$ cat src/rtl/cpu_pkg.sv
// Shared opcode, ALU-operation and FSM-state definitions for the fetch/decode
// controller and its instruction decoder.
package cpu_pkg;

  typedef enum logic [3:0] {
    OP_NOP  = 4'h0,
    OP_ADD  = 4'h1,
    OP_AND  = 4'h2,
    OP_OR   = 4'h3,
    OP_ADDI = 4'h4,
    OP_ANDI = 4'h5,
    OP_ORI  = 4'h6,
    OP_BEQZ = 4'h8,
    OP_JMP  = 4'h9,
    OP_HALT = 4'hF
  } opcode_e;

  localparam logic [1:0] ALU_ADD = 2'b10;
  localparam logic [1:0] ALU_AND = 2'b00;
  localparam logic [1:0] ALU_OR  = 2'b01;

  typedef enum logic [2:0] {
    S_IDLE,
    S_FETCH,
    S_DECODE,
    S_EXECUTE,
    S_WRITEBACK,
    S_HALT
  } state_e;

  // Everything the controller needs to know about the instruction register.
  typedef struct packed {
    logic [3:0] rs1;
    logic [3:0] rs2;
    logic [3:0] rd;
    logic [7:0] imm;
    logic       alu_src;
    logic [1:0] alu_ctrl;
    logic       reg_write;
    logic       is_beqz;
    logic       is_jmp;
    logic       is_halt;
    logic       illegal;
  } dec_t;

  // Opcodes that write the register file also refresh the zero flag.
  function automatic logic is_reg_write(input logic [3:0] op);
    return op inside {OP_ADD, OP_AND, OP_OR, OP_ADDI, OP_ANDI, OP_ORI};
  endfunction

endpackage

$ cat src/rtl/instr_decoder.sv
// Purely combinational field extraction and opcode-to-control mapping for
// the 16-bit instruction format.
module instr_decoder
  import cpu_pkg::*;
#(
  parameter int IW = 16
) (
  input  logic [IW-1:0] ir_i,
  output dec_t          dec_o
);

  logic [3:0] op;

  assign op = ir_i[15:12];

  always_comb begin
    // NOTE: every field gets a default before the case so no path leaves a
    // bit unassigned; otherwise synthesis infers a latch.
    dec_o           = '0;
    dec_o.rd        = ir_i[11:8];
    dec_o.rs1       = ir_i[7:4];
    dec_o.rs2       = ir_i[3:0];
    dec_o.imm       = ir_i[7:0];
    dec_o.reg_write = is_reg_write(op);
    dec_o.alu_src   = op inside {OP_ADDI, OP_ANDI, OP_ORI};

    case (op)
      OP_NOP:           ;
      OP_ADD,  OP_ADDI: dec_o.alu_ctrl = ALU_ADD;
      OP_AND,  OP_ANDI: dec_o.alu_ctrl = ALU_AND;
      OP_OR,   OP_ORI:  dec_o.alu_ctrl = ALU_OR;
      OP_BEQZ:          dec_o.is_beqz  = 1'b1;
      OP_JMP:           dec_o.is_jmp   = 1'b1;
      OP_HALT:          dec_o.is_halt  = 1'b1;
      default:          dec_o.illegal  = 1'b1;
    endcase
  end

endmodule

$ cat src/rtl/fetch_decode_ctrl.sv
// Multi-cycle fetch/decode controller: four cycles per instruction
// (FETCH, DECODE, EXECUTE, WRITEBACK) driving a register-file/ALU stage.
module fetch_decode_ctrl
  import cpu_pkg::*;
#(
  parameter int PC_W = 8,
  parameter int IW   = 16
) (
  input  logic            CLK,
  input  logic            RST,
  input  logic            run,
  output logic [PC_W-1:0] instr_addr,
  input  logic [IW-1:0]   instr_data,
  input  logic            Zero,
  output logic [3:0]      RA1,
  output logic [3:0]      RA2,
  output logic [3:0]      WA,
  output logic [7:0]      immediate,
  output logic            write_enable,
  output logic            ALUsrc,
  output logic [1:0]      ALUControl,
  output logic            halted,
  output logic            illegal_op
);

  state_e          state_q, state_d;
  logic [PC_W-1:0] pc_q,    pc_d;
  logic [IW-1:0]   ir_q,    ir_d;
  logic            z_q,     z_d;
  dec_t            dec;
  logic            exec_win;
  logic            branch_taken;

  instr_decoder #(.IW(IW)) u_dec (
    .ir_i  (ir_q),
    .dec_o (dec)
  );

  assign branch_taken = (dec.is_beqz && z_q) || dec.is_jmp;

  always_comb begin
    state_d = state_q;
    pc_d    = pc_q;
    ir_d    = ir_q;
    z_d     = z_q;
    case (state_q)
      S_IDLE: begin
        if (run) begin
          state_d = S_FETCH;
          pc_d    = '0;
        end
      end
      S_FETCH:  state_d = S_DECODE;
      S_DECODE: begin
        // The ROM word addressed in FETCH is valid by the end of DECODE.
        state_d = S_EXECUTE;
        ir_d    = instr_data;
      end
      S_EXECUTE: begin
        state_d = dec.is_halt ? S_HALT : S_WRITEBACK;
        if (dec.reg_write) z_d = Zero;
      end
      S_WRITEBACK: begin
        state_d = S_FETCH;
        pc_d    = branch_taken ? PC_W'(dec.imm) : pc_q + PC_W'(1);
      end
      S_HALT:  state_d = S_HALT;
      default: state_d = S_IDLE;
    endcase
  end

  always_ff @(posedge CLK) begin
    // NOTE: state registers use non-blocking assignment so every flop
    // samples the pre-edge value of its neighbours.
    if (RST) begin
      state_q <= S_IDLE;
      pc_q    <= '0;
      ir_q    <= '0;
      z_q     <= 1'b0;
    end else begin
      state_q <= state_d;
      pc_q    <= pc_d;
      ir_q    <= ir_d;
      z_q     <= z_d;
    end
  end

  // Operand fields are decoded only from registered state, so they stay
  // constant across the whole EXECUTE/WRITEBACK window.
  assign exec_win = (state_q == S_EXECUTE) || (state_q == S_WRITEBACK);

  always_comb begin
    RA1        = '0;
    RA2        = '0;
    WA         = '0;
    immediate  = '0;
    ALUsrc     = 1'b0;
    ALUControl = ALU_AND;
    if (exec_win) begin
      RA1        = dec.rs1;
      RA2        = dec.rs2;
      WA         = dec.rd;
      immediate  = dec.imm;
      ALUsrc     = dec.alu_src;
      ALUControl = dec.alu_ctrl;
    end
  end

  // The register file writes on the same edge that samples RST, so the
  // strobe must be masked combinationally to abort an in-flight write.
  assign write_enable = (state_q == S_WRITEBACK) && dec.reg_write && !RST;
  assign illegal_op   = (state_q == S_EXECUTE) && dec.illegal;
  assign halted       = (state_q == S_HALT);
  assign instr_addr   = pc_q;

endmodule

$ cat config.mk
export PLATFORM = asap7
export DESIGN_NAME = fetch_decode_ctrl
export DESIGN_NICKNAME = d
export VERILOG_FILES = /design/src/rtl/cpu_pkg.sv /design/src/rtl/instr_decoder.sv /design/src/rtl/fetch_decode_ctrl.sv
export SDC_FILE = /design/constraint.sdc
export NUM_CORES = 1
export LEC_CHECK = 0
export BUFFER_PORTS_ARGS = -buffer_cell BUFx2_ASAP7_75t_R
export CORE_MARGIN = 2
export CORE_UTILIZATION = 50
export CORNER = BC
export CTS_CLUSTER_SIZE = 40
export DETAILED_ROUTE_END_ITERATION = 16
export PLACE_DENSITY = 0.78
export SYNTH_ARGS = -nofsm -noshare
export SYNTH_HDL_FRONTEND = slang
export SYNTH_SLANG_ARGS = --single-unit
$ cat constraint.sdc
# times in ps, capacitances in fF
create_clock -name CLK -period 200 [get_ports CLK]
set_input_delay 20 -clock CLK [delete_from_list [all_inputs] [get_ports CLK]]
set_output_delay 20 -clock CLK [all_outputs]
set_load 2 [all_outputs]
Word level (Yosys, flattened, before mapping)
Cells that the tools add are included.
{"block": "op_classes", "addsub": 1, "eq_ne": 15, "mux": 17, "n_reduce_logical": 17}
{"op": "$mux W8", "count": 3}
{"op": "$pmux W3 S6", "count": 1}
{"op": "$pmux W8 S2", "count": 1}
{"op": "$eq A4 B3 Y1 const B", "count": 3}
{"op": "$eq A4 B4 Y1 const B", "count": 3}
{"op": "$mux W4", "count": 3}
{"op": "$reduce_or A10 Y1", "count": 1}
{"op": "$add A8 B1 Y8 const B", "count": 1}
{"op": "$eq A4 B2 Y1 const B", "count": 2}
{"op": "$eq A3 B2 Y1 const B", "count": 2}
{"op": "$eq A3 B3 Y1 const B", "count": 2}
{"op": "$mux W1", "count": 6}
{"op": "$reduce_bool A6 Y1", "count": 1}
{"op": "$eq A4 B1 Y1 const B", "count": 1}
{"op": "$logic_and A1 B1 Y1", "count": 4}
{"op": "$logic_not A4 Y1", "count": 1}
{"op": "$pmux W2 S2", "count": 1}
{"op": "$reduce_and A2 Y1", "count": 2}
{"op": "$reduce_or A2 Y1", "count": 2}
{"op": "$eq A3 B1 Y1 const B", "count": 1}
{"op": "$logic_not A3 Y1", "count": 1}
{"op": "$mux W3", "count": 1}
{"op": "$reduce_bool A3 Y1", "count": 1}
{"op": "$logic_or A1 B1 Y1", "count": 2}
{"op": "other kinds (4)", "count": 4}
{"block": "word_totals", "register_bits": 28, "inputBits": 20, "out_inout_bits": 34, "wordCells": 54}

Longest topological paths before layout
Gate-level depths: netlist of run 1.
{"block": "depth", "depth_word": 6, "depth_mapped": 7, "mapped_depth_nobuf": 5}

Cells and area by module
Synthesis of run 1 repeated with hierarchy kept, for this count alone.
{"block": "unflattened", "cells_unflattened": 239, "hier_area_um2": 26.463}
{"mod": "fetch_decode_ctrl", "n_inst": 1, "cells_each": 194, "area_per_inst_um2": 22.570, "seq_area_each_um2": 8.165}
{"mod": "instr_decoder", "n_inst": 1, "cells_each": 45, "area_per_inst_um2": 3.893, "seq_area_each_um2": 0.000}

Least setup slack after synthesis of run 1
OpenSTA, ideal clock, no wires.
{"block": "synth_timing", "kind": "flip-flop to output port", "start": "register state_q[1]", "end": "output immediate[2]", "t_arrival_ps": 162.1, "required_ps": 180.0, "setup_slack_ps": 17.9, "path_stages_with_launch": 8, "n_path_buf": 3, "path_cell_list": "DFFHQNx1 > BUFx3 > NAND2x1 > OR2x2 > AND2x2 > BUFx3 > NOR2x1 > BUFx2"}
{"block": "synth_between", "elab_chain_len": 3, "word_cells_on_any_way": 4, "classes_between": "eq/ne (2); mux (1); reduce/logical (1)"}
{"item": "start: declaration", "line": "fetch_decode_ctrl.sv:26", "rtl": "state_e state_q, state_d;"}
{"item": "start signal: assignment", "line": "fetch_decode_ctrl.sv:81", "rtl": "state_q <= state_d;"}
{"item": "$eq A3 B2 Y1 or $eq A3 B3 Y1 (tied branches)", "line": "fetch_decode_ctrl.sv:90", "rtl": "assign exec_win = (state_q == S_EXECUTE) || (state_q == S_WRITEBACK);"}
{"item": "$logic_or A1 B1 Y1 (*)", "line": "fetch_decode_ctrl.sv:90"}
{"item": "$mux W8 (*)", "line": "fetch_decode_ctrl.sv:99", "rtl": "if (exec_win) begin"}
{"item": "end: declaration", "line": "fetch_decode_ctrl.sv:18", "rtl": "output logic [7:0] immediate,"}
Every way passes the cells marked *; elsewhere a longest branch is shown, timed or not.

Worst setup path in the final report of run 1
{"block": "layout_timing", "start": "register state_q[0]", "end": "output immediate[3]"}
Same word-level chain as after synthesis.

==> results of run 1 <==
-- Yosys cell counts (3+ instances only) --
| cell type | number |
|---|---|
| OA21x2 | 6 |
| AO21x1 | 7 |
| INVx1 | 19 |
| DFFHQNx1 | 28 |
| AND3x1 | 8 |
| NOR2x1 | 15 |
| BUFx3 | 6 |
| OR2x2 | 5 |
| AO32x1 | 6 |
| BUFx2 | 14 |
| OAI21x1 | 4 |
| OA211x2 | 21 |
| NAND2x1 | 23 |
| OR3x1 | 11 |
| OR4x1 | 3 |
| AND2x2 | 8 |
-- worst min-delay path, delay by kind of cell --
family | cells | cell delay, ps
AND/OR/NAND/NOR | 1 | 11
buffers and inverters | 3 | 28
-- timing repair --
action,in CTS,in global routing
hold buffers,19,0
setup endpoints to repair,23,23
pin swaps,11,4
gates resized for setup,23,5
setup buffers,13,0
cloned,1,0
hold endpoints to repair,20,0
-- through the flow --
stage          power [mW]  TNS [ps]
2_1_floorplan      0.3740         0
3_3_place_gp       0.3920         0
3_5_place_dp       0.3931         0
4_1_cts            0.5107    -134.3
5_1_grt            0.5257    -264.2
6_report           0.5126    -165.2
-- worst max path at each step --
stage	startpoint	end	slack [ps]
after detailed placement	state_q[0]	RA2[1]	17
after global routing	state_q[0]	ALUsrc	-14
after global placement	state_q[0]	immediate[2]	20
after CTS	state_q[0]	ALUsrc	-9
after floorplan	state_q[1]	immediate[2]	18
final	state_q[0]	immediate[3]	-10
-- sequential cells by signal (all words and copies together), names as in the netlist --
| signal | flops |
|---|---|
| ir_q | 16 |
| instr_addr | 8 |
| state_q | 3 |
| z_q | 1 |
-- final cells by class --
class	count	area [µm²]	area share
Multi-Input combinational cell	127	13.08	0.4134
Clock inverter	1	0.07290	0.002304
Inverter	20	0.9185	0.02903
Sequential cell	28	8.165	0.2581
Tap cell	48	1.400	0.04424
Timing Repair Buffer	96	7.786	0.2461
Clock buffer	3	0.2187	0.006912
-- power by group through the flow --
stage	logic [mW]	registers, mW	clock network [mW]
2_1_floorplan	0.113	0.261	0
3_3_place_gp	0.126	0.266	0
3_5_place_dp	0.127	0.266	0
4_1_cts	0.161	0.257	0.0926
5_1_grt	0.170	0.259	0.0971
6_report	0.164	0.258	0.0910
-- per-layer routing --
metal	wire length (µm)	vias to the layer above	track usage	part of all wire
M6	0	0	0	0
M2	199	1062	0.1152	0.34
M3	279	154	0.1137	0.48
M4	73	32	0.03420	0.13
M7	0	-	0	0
M1	-	812	-	-
M5	28	0	0.01637	0.048
-- logic make-up after synthesis --
family	after synthesis	share of synthesized area
buf+inv	42	0.1143
xor+xnor	4	0.02781
compound gates	47	0.2213
simple gates	76	0.2905
flops	28	0.3461
==> flow_metrics.py, run 1 <==
metrics = {
    "status": {
        "outcome": "complete, but fails checks",
        "violations": "negative setup slack",
    },
    "worst_setup_path": {
        "r2r_setup_slack_ps": 19,
        "critPathArrivalTime_ps": 190,
        "startpoint_type": "flip-flop",
        "rr_worst_depth": 7,
        "cp_top_family": "simple AND/OR/NAND/NOR gates",
        "worst-path-buf-inv": 3,
        "worst-path-max-fanout": 6,
        "crit_path_end_kind": "output pin",
        "crit_required_ps": 180,
        "cp_cell_sequence": "BUFx3, OR3x1, AND2x4, BUFx6f, NOR2x1, BUFx2",
        "path_class": "reg -> out",
        "worstReg2RegEnd": "ir_q[2]",
        "crit_cells": 6,
        "cp_slowest_cell": "DFFHQNx1",
        "max_stage_delay_ps": 45,
        "r2r-start": "state_q[0]",
    },
    "sta": {
        "rsz0062_at_grt": "yes",
        "min_period_ps": 210.2,
        "skew_ps": 3.221,
        "relSlewSlack": 0.7544,
        "worstMarginPinSlew_ps": 78.59,
        "maxSlewViolCount": 0,
        "finalSetupViolCount": 22,
        "fmax_ghz": 4.757,
        "final.setup.worst_slack_ps": -10.21,
        "hold_viol": 0,
        "hold_ws_ps": 6.397,
        "min_period_over_period": 1.051,
    },
    "floorplanning": {
        "die_area_um2": 118.1,
        "core_um2": 44.09,
        "start_util": 0.5350,
        "fp.dieH_um": 10.87,
        "core.rowCount": 24,
        "ioPinCount": 54,
        "die_x_um": 10.87,
    },
    "routing": {
        "drt-initial-drc-count": 54,
        "ant_nets": 0,
        "wl_per_cell_um": 1.796,
        "vias": 2060,
        "drt-total-wl_um": 580,
        "dr.pass1.iters": 2,
        "avgViaCountPerCell": 6.378,
        "post-route-drc-count": 0,
    },
    "global_route": {
        "first_global_vias": 1810,
        "grt_pass1_wl_um": 902,
        "overflow": 0,
        "grt.total_usage": 0.05750,
        "grt_start_max_net_pins": 33,
    },
    "synthesis": {
        "yosysWarnings": 1,
        "synth_area_leaders": "DFFHQNx1 35%, OA211x2 10%, NAND2x1 8.5%, NOR2x1 5.6%, BUFx2 4.3%",
        "avgSynthCellArea_um2": 0.1197,
        "async_flop_share": 0,
        "postSynthNetCount": 217,
        "synth-main-ff-cell": "DFFHQNx1",
        "synthCells": 197,
        "ys_seq_area_frac": 0.3461,
        "yosysTopAreaCellShare": 0.3461,
        "synth-seq-cells": 28,
        "synth_cell_types": 27,
        "yosysTopAreaCell": "DFFHQNx1",
        "synth.cell_area_um2": 23.59,
    },
    "pwr": {
        "p_leak_nw": 22.02,
        "power.share.sequential": 0.503,
        "powerDensity_nw_per_um2": 16200,
        "intPower_mw": 0.3532,
        "clkPwrFrac": 0.177,
        "power.switching_mw": 0.1594,
        "pwr-share-comb": 0.319,
        "irDropWorstVdd_uv": 4816,
        "switching_share": 0.3110,
    },
    "cells_and_area": {
        "final_cell_count_no_fill": 323,
        "fill_cells": 222,
        "nets": 296,
        "drive_gt1_frac": 0.5527,
        "final_cell_mix": "59 x BUFx2, 36 x BUFx3, 28 x DFFHQNx1",
        "final_util": 0.7176,
        "syn_to_final_growth_pct": 34.12,
        "layout_commonest_cell": "BUFx2",
        "post-route-cell-area_um2": 31.64,
        "antenna_cells": 0,
    },
    "place": {
        "dpl.hpwl_um": 416.3,
        "port_buffers": 53,
        "placed_cell_area_um2": 27.98,
        "dp.cells": 286,
        "preCtsSetupSlack_ps": 16.71,
        "gp_congestion": 0.5300,
    },
    "flow_run": {
        "maxCapViolations": 0,
    },
    "min_path": {
        "hold_start": "RST",
        "whs_path_depth": 4,
        "hold_class": "in -> reg",
        "min_to": "state_q[2]",
    },
    "clock_network": {
        "h-tree-depth": 1,
        "cts_tree": "built",
        "root_buffer": "BUFx2",
        "clkTransAtPathRegs_ps": 36,
        "cts_buffers": 3,
        "clkLatencyLatePin_ps": 39,
        "clockBufferDepth": 2,
        "clkSinkCount": 28,
    },
}
Power figures use the tool's default switching activity.
==> run 2: changes to the inputs <==
--- a/config.mk
+++ b/config.mk
@@ -6,10 +6,10 @@
 export NUM_CORES = 1
 export LEC_CHECK = 0
 export BUFFER_PORTS_ARGS = -buffer_cell BUFx2_ASAP7_75t_R
+export CAP_MARGIN = 15
 export CORE_MARGIN = 2
 export CORE_UTILIZATION = 50
 export CORNER = BC
-export CTS_CLUSTER_SIZE = 40
 export DETAILED_ROUTE_END_ITERATION = 16
 export PLACE_DENSITY = 0.78
 export SYNTH_ARGS = -nofsm -noshare
==> constraint.sdc (replaced) <==
# times in ps, capacitances in fF
create_clock -name CLK -period 265 [get_ports CLK]
set_input_delay 26.5 -clock CLK [delete_from_list [all_inputs] [get_ports CLK]]
set_output_delay 26.5 -clock CLK [all_outputs]
set_load 2 [all_outputs]
==> flow_metrics.py, run 2 (same netlist as run 1, synthesis figures left out) <==
metrics = {
    "floorplanning": {
        "ioPinCount": 54,
        "die_x_um": 10.87,
        "die_area_um2": 118.1,
        "core.rowCount": 24,
        "fp.dieH_um": 10.87,
        "core_um2": 44.09,
        "start_util": 0.5350,
    },
    "sta": {
        "fmax_ghz": 3.946,
        "final.setup.worst_slack_ps": 11.57,
        "maxSlewViolCount": 0,
        "skew_ps": 3.020,
        "hold_ws_ps": 3.998,
        "rsz0062_at_grt": "no",
        "finalSetupViolCount": 0,
        "relSlewSlack": 0.6398,
        "setup-tns-final_ps": 0,
        "min_period_over_period": 0.9563,
        "min_period_ps": 253.4,
        "hold_viol": 0,
        "worstMarginPinSlew_ps": 115.3,
    },
    "cells_and_area": {
        "post-route-cell-area_um2": 27.53,
        "layout_commonest_cell": "BUFx2",
        "drive_gt1_frac": 0.4530,
        "nets": 255,
        "top_register": "ir_q",
        "syn_to_final_growth_pct": 16.69,
        "antenna_cells": 0,
        "final_cell_mix": "57 x BUFx2, 26 x DFFHQNx1, 23 x NAND2x1",
        "fill_cells": 276,
        "largest_register_ffs": 16,
    },
    "clock_network": {
        "cts_tree": "built",
        "h-tree-depth": 1,
        "cts_buffers": 3,
        "root_buffer": "BUFx2",
        "clkTransAtPathRegs_ps": 37,
        "post-cts-setup-buffers": 0,
        "clkLatencyLatePin_ps": 39,
        "clockBufferDepth": 2,
        "clkSinkCount": 28,
    },
    "worst_setup_path": {
        "worst-path-buf-inv": 2,
        "max_stage_delay_ps": 61,
        "cp_cell_sequence": "NAND2x1, OR2x2, AND2x2, OR4x1, INVx1, BUFx2",
        "path_class": "reg -> out",
        "cp_top_family": "simple AND/OR/NAND/NOR gates",
        "crit_path_end_kind": "output pin",
        "crit_required_ps": 239,
        "startpoint_type": "flip-flop",
        "cp_slowest_cell": "DFFHQNx2",
        "worst-path-max-fanout": 12,
        "critPathArrivalTime_ps": 227,
    },
    "routing": {
        "drt-initial-drc-count": 53,
        "avgViaCountPerCell": 6.535,
        "vias": 1843,
        "dr.pass1.iters": 3,
        "wl_per_cell_um": 1.787,
        "ant_nets": 0,
        "post-route-drc-count": 0,
        "drt-total-wl_um": 504,
    },
    "place": {
        "gp_congestion": 0.5275,
        "placed_cell_area_um2": 27.13,
        "dpl.hpwl_um": 396.1,
        "port_buffers": 53,
        "preCtsSetupSlack_ps": 50.10,
    },
    "min_path": {
        "hold_class": "in -> reg",
    },
    "global_route": {
        "overflow": 0,
        "grt_start_max_net_pins": 33,
        "grt_pass1_wl_um": 789,
        "grt.total_usage": 0.04975,
        "first_global_vias": 1625,
    },
    "status": {
        "outcome": "complete, no violations",
    },
    "pwr": {
        "irDropWorstVdd_uv": 3077,
        "p_leak_nw": 17.29,
        "powerDensity_nw_per_um2": 12830,
    },
    "flow_run": {
        "maxCapViolations": 0,
    },
}
## run 2: changes by cell type in the layout (fill, tap and decap cells not counted), sizes merged
cell,delta
BUF,-41
## run 2: routing by layer
| metal | share of wire | vias to the layer above | track usage | wire, µm |
|---|---|---|---|---|
| M1 | - | 731 | - | - |
| M6 | 0 | 0 | 0 | 0 |
| M5 | 0.069 | 0 | 0.02250 | 35 |
| M4 | 0.12 | 37 | 0.02988 | 61 |
| M7 | 0 | - | 0 | 0 |
| M3 | 0.44 | 112 | 0.09059 | 222 |
| M2 | 0.37 | 963 | 0.1013 | 184 |
## run 2: through the flow
stage | utilization | cells | total power, mW
2_1_floorplan | - | 197 | 0.2823
3_3_place_gp | 0.6154 | 277 | 0.2886
3_5_place_dp | 0.6154 | 277 | 0.2891
4_1_cts | 0.6237 | 282 | 0.3543
5_1_grt | 0.6243 | 282 | 0.3622
6_report | 0.6243 | 282 | 0.3532
## run 2: layout make-up
| type | count | area, µm² | area share |
|---|---|---|---|
| Clock buffer | 3 | 0.2187 | 0.007945 |
| Clock inverter | 1 | 0.07290 | 0.002648 |
| Inverter | 20 | 0.8894 | 0.03231 |
| Multi-Input combinational cell | 127 | 12.73 | 0.4624 |
| Sequential cell | 28 | 8.194 | 0.2977 |
| Tap cell | 48 | 1.400 | 0.05085 |
| Timing Repair Buffer | 55 | 4.024 | 0.1462 |
## run 2: repair_timing
item                       CTS  global route
hold endpoints to repair     2             0
hold buffers                 1             0
resized for setup            0             2
setup endpoints to repair    0             1
## run 2: worst paths after layout
kind / end / slack (ps) / from / cells after the start
setup / recovery: ALUsrc / 12 / state_q[1] / 6
hold reg to reg: instr_addr[4] / 54 / instr_addr[4] / 2
hold / removal: ir_q[8] / 4 / instr_data[8] / 2
setup reg to reg: instr_addr[3] / 67 / ir_q[12] / 5
## run 2: power breakdown
| group | internal, mW | switching (mW) |
|---|---|---|
| clock network | 0.0180 | 0.0515 |
| logic | 0.0438 | 0.0379 |
| registers | 0.181 | 0.0210 |
| total | 0.243 | 0.110 |
==> run 3: changes to the inputs <==
--- a/config.mk
+++ b/config.mk
@@ -5,13 +5,14 @@
 export SDC_FILE = /design/constraint.sdc
 export NUM_CORES = 1
 export LEC_CHECK = 0
+export ABC_AREA = 1
 export BUFFER_PORTS_ARGS = -buffer_cell BUFx2_ASAP7_75t_R
 export CAP_MARGIN = 15
 export CORE_MARGIN = 2
 export CORE_UTILIZATION = 50
 export CORNER = BC
 export DETAILED_ROUTE_END_ITERATION = 16
-export PLACE_DENSITY = 0.78
+export PLACE_DENSITY = 0.77
 export SYNTH_ARGS = -nofsm -noshare
 export SYNTH_HDL_FRONTEND = slang
 export SYNTH_SLANG_ARGS = --single-unit
==> flow_metrics.py, run 3 <==
metrics = {
    "status": {
        "outcome": "complete, no violations",
    },
    "clock_network": {
        "cts_tree": "built",
        "cts_hold_buf": 0,
        "clkSinkCount": 28,
        "root_buffer": "BUFx2",
        "clockBufferDepth": 2,
        "clkLatencyLatePin_ps": 39,
        "h-tree-depth": 1,
        "clkTransAtPathRegs_ps": 35,
        "post_cts_resized": 0,
        "cts_buffers": 3,
    },
    "floorplanning": {
        "die_area_um2": 127.6,
        "fp.dieH_um": 11.30,
        "ioPinCount": 54,
        "core_um2": 50.80,
        "core.rowCount": 26,
        "die_x_um": 11.30,
        "start_util": 0.5241,
    },
    "worst_setup_path": {
        "r2r_setup_slack_ps": 94,
        "worstReg2RegEnd": "instr_addr[1]",
        "critPathLaunch": "state_q[2]",
        "path_class": "reg -> out",
        "crit_required_ps": 239,
        "r2r-start": "state_q[1]",
        "crit_path_end_kind": "output pin",
        "critPathArrivalTime_ps": 230,
        "rr_worst_depth": 5,
        "worst-path-max-fanout": 16,
        "endpoint": "RA2[0]",
        "startpoint_type": "flip-flop",
    },
    "cells_and_area": {
        "final_cell_mix": "56 x BUFx2, 28 x DFFHQNx1, 23 x INVx1",
        "layout_commonest_cell": "BUFx2",
        "syn_to_final_growth_pct": 16.65,
        "seqCellArea_um2": 8.165,
        "nets": 280,
        "top_register": "ir_q",
        "antenna_cells": 0,
        "drive_gt1_frac": 0.4710,
        "fill_cells": 291,
        "multi_input_area_um2": 15.41,
        "final_util": 0.6114,
        "largest_register_ffs": 16,
    },
    "sta": {
        "hold_viol": 0,
        "rsz0062_at_grt": "no",
        "maxSlewViolCount": 0,
        "min_period_over_period": 0.9682,
        "setup-tns-final_ps": 0,
        "final.setup.worst_slack_ps": 8.430,
        "worstMarginPinSlew_ps": 85.52,
        "relSlewSlack": 0.7328,
        "skew_ps": 3.477,
        "hold_ws_ps": 5.810,
        "finalSetupViolCount": 0,
        "fmax_ghz": 3.898,
        "min_period_ps": 256.6,
    },
    "global_route": {
        "first_global_vias": 1772,
        "grt_pass1_wl_um": 883,
        "overflow": 0,
        "grt_start_max_net_pins": 24,
        "grt.total_usage": 0.05358,
    },
    "routing": {
        "drt-total-wl_um": 550,
        "drt-initial-drc-count": 47,
        "ant_nets": 0,
        "wl_m3_um": 246,
        "wl_m2_um": 213,
        "avgViaCountPerCell": 6.138,
        "wl_per_cell_um": 1.768,
        "vias": 1909,
        "dr.pass1.iters": 2,
        "routed-wl-m4_um": 54,
        "post-route-drc-count": 0,
    },
    "place": {
        "port_buffers": 53,
        "preCtsSetupSlack_ps": 53.95,
        "dpl.hpwl_um": 442.6,
        "gp_congestion": 0.5549,
    },
    "synthesis": {
        "synthCells": 216,
        "yosysWarnings": 1,
        "synth_cell_types": 30,
        "synth-seq-cells": 28,
        "async_flop_share": 0,
        "postSynthNetCount": 236,
        "synth_area_leaders": "DFFHQNx1 31%, NOR2x2 6.6%, NOR2x1 6.2%, NAND2x1 5.9%, AOI21x1 4.8%",
        "synth-main-ff-cell": "DFFHQNx1",
        "ys_seq_area_frac": 0.3067,
        "yosysTopAreaCell": "DFFHQNx1",
        "synth.cell_area_um2": 26.62,
        "synth.cells.most_frequent": "28 x DFFHQNx1, 23 x INVx1, 19 x NOR2x1",
        "avgSynthCellArea_um2": 0.1233,
        "yosysTopAreaCellShare": 0.3067,
        "synth.most_common_cell": "DFFHQNx1",
    },
    "pwr": {
        "irDropWorstVdd_uv": 2791,
        "powerDensity_nw_per_um2": 11190,
        "p_total_mw": 0.3475,
        "p_leak_nw": 19.95,
    },
    "flow_run": {
        "maxCapViolations": 0,
    },
    "min_path": {
        "hold_class": "in -> reg",
    },
}
-- run 3: area by class of cell --
cell class | count | area share
multi-input cells | 142 | 0.4962
flip-flops and latches | 28 | 0.2629
repair buffers | 56 | 0.1347
well taps | 52 | 0.04883
inverters | 29 | 0.04648
clock buffers | 4 | 0.01080
-- run 3: power by group --
part | switching [mW] | internal, mW | leakage (nW) | total [mW]
sequential | 0.0148 | 0.175 | 4.59 | 0.190
clock | 0.0493 | 0.0247 | 0.217 | 0.0739
combinational | 0.0459 | 0.0375 | 15.1 | 0.0834
total | 0.110 | 0.237 | 19.9 | 0.347
-- run 3: repair_timing --
item,in CTS,in global routing
hold endpoints to repair,0,0
setup endpoints to repair,0,2
setup buffers,0,1
-- run 3: how the worst min path moves through the flow --
stage               endpoint  cells after the start  start  slack, ps
4_1_cts        instr_addr[7]                      2    RST          6
3_3_place_gp   instr_addr[6]                      2    RST         50
3_5_place_dp   instr_addr[7]                      2    RST         51
6_report       instr_addr[7]                      2    RST          6
2_1_floorplan     state_q[0]                      3    run         41
5_1_grt        instr_addr[7]                      2    RST          7
-- run 3: layer usage --
layer,GRT usage,part of all wire,up-vias
M1,-,-,787
M2,0.1233,0.39,971
M3,0.09844,0.45,120
M4,0.01668,0.098,31
M5,0.02309,0.065,0
M6,0,0,0
M7,0,0,-
-- run 3: kinds of logic after synthesis --
kind of cell | share of synthesized area
and+or+nand+nor | 0.3269
AOI/OAI and AO/OA | 0.2278
buffers and inverters | 0.1145
DFF | 0.3067
xor gates and xnor gates | 0.02410
-- run 3: through the flow --
stage | instances | area [µm²]
5_1_grt | 311 | 31.06
4_1_cts | 310 | 30.97
6_report | 311 | 31.06
3_5_place_dp | 306 | 30.63
3_3_place_gp | 306 | 30.63
2_1_floorplan | 216 | 26.62
-- run 3: worst max-delay path, stage by stage (launching register included) --
cell and delay, ps:
DFFHQNx1 50, INVx4 20, NOR2x2 13, NAND2x1 17, INVx2 12, NOR2x2 22
BUFx6f 26, NOR2x2 10, BUFx2 18
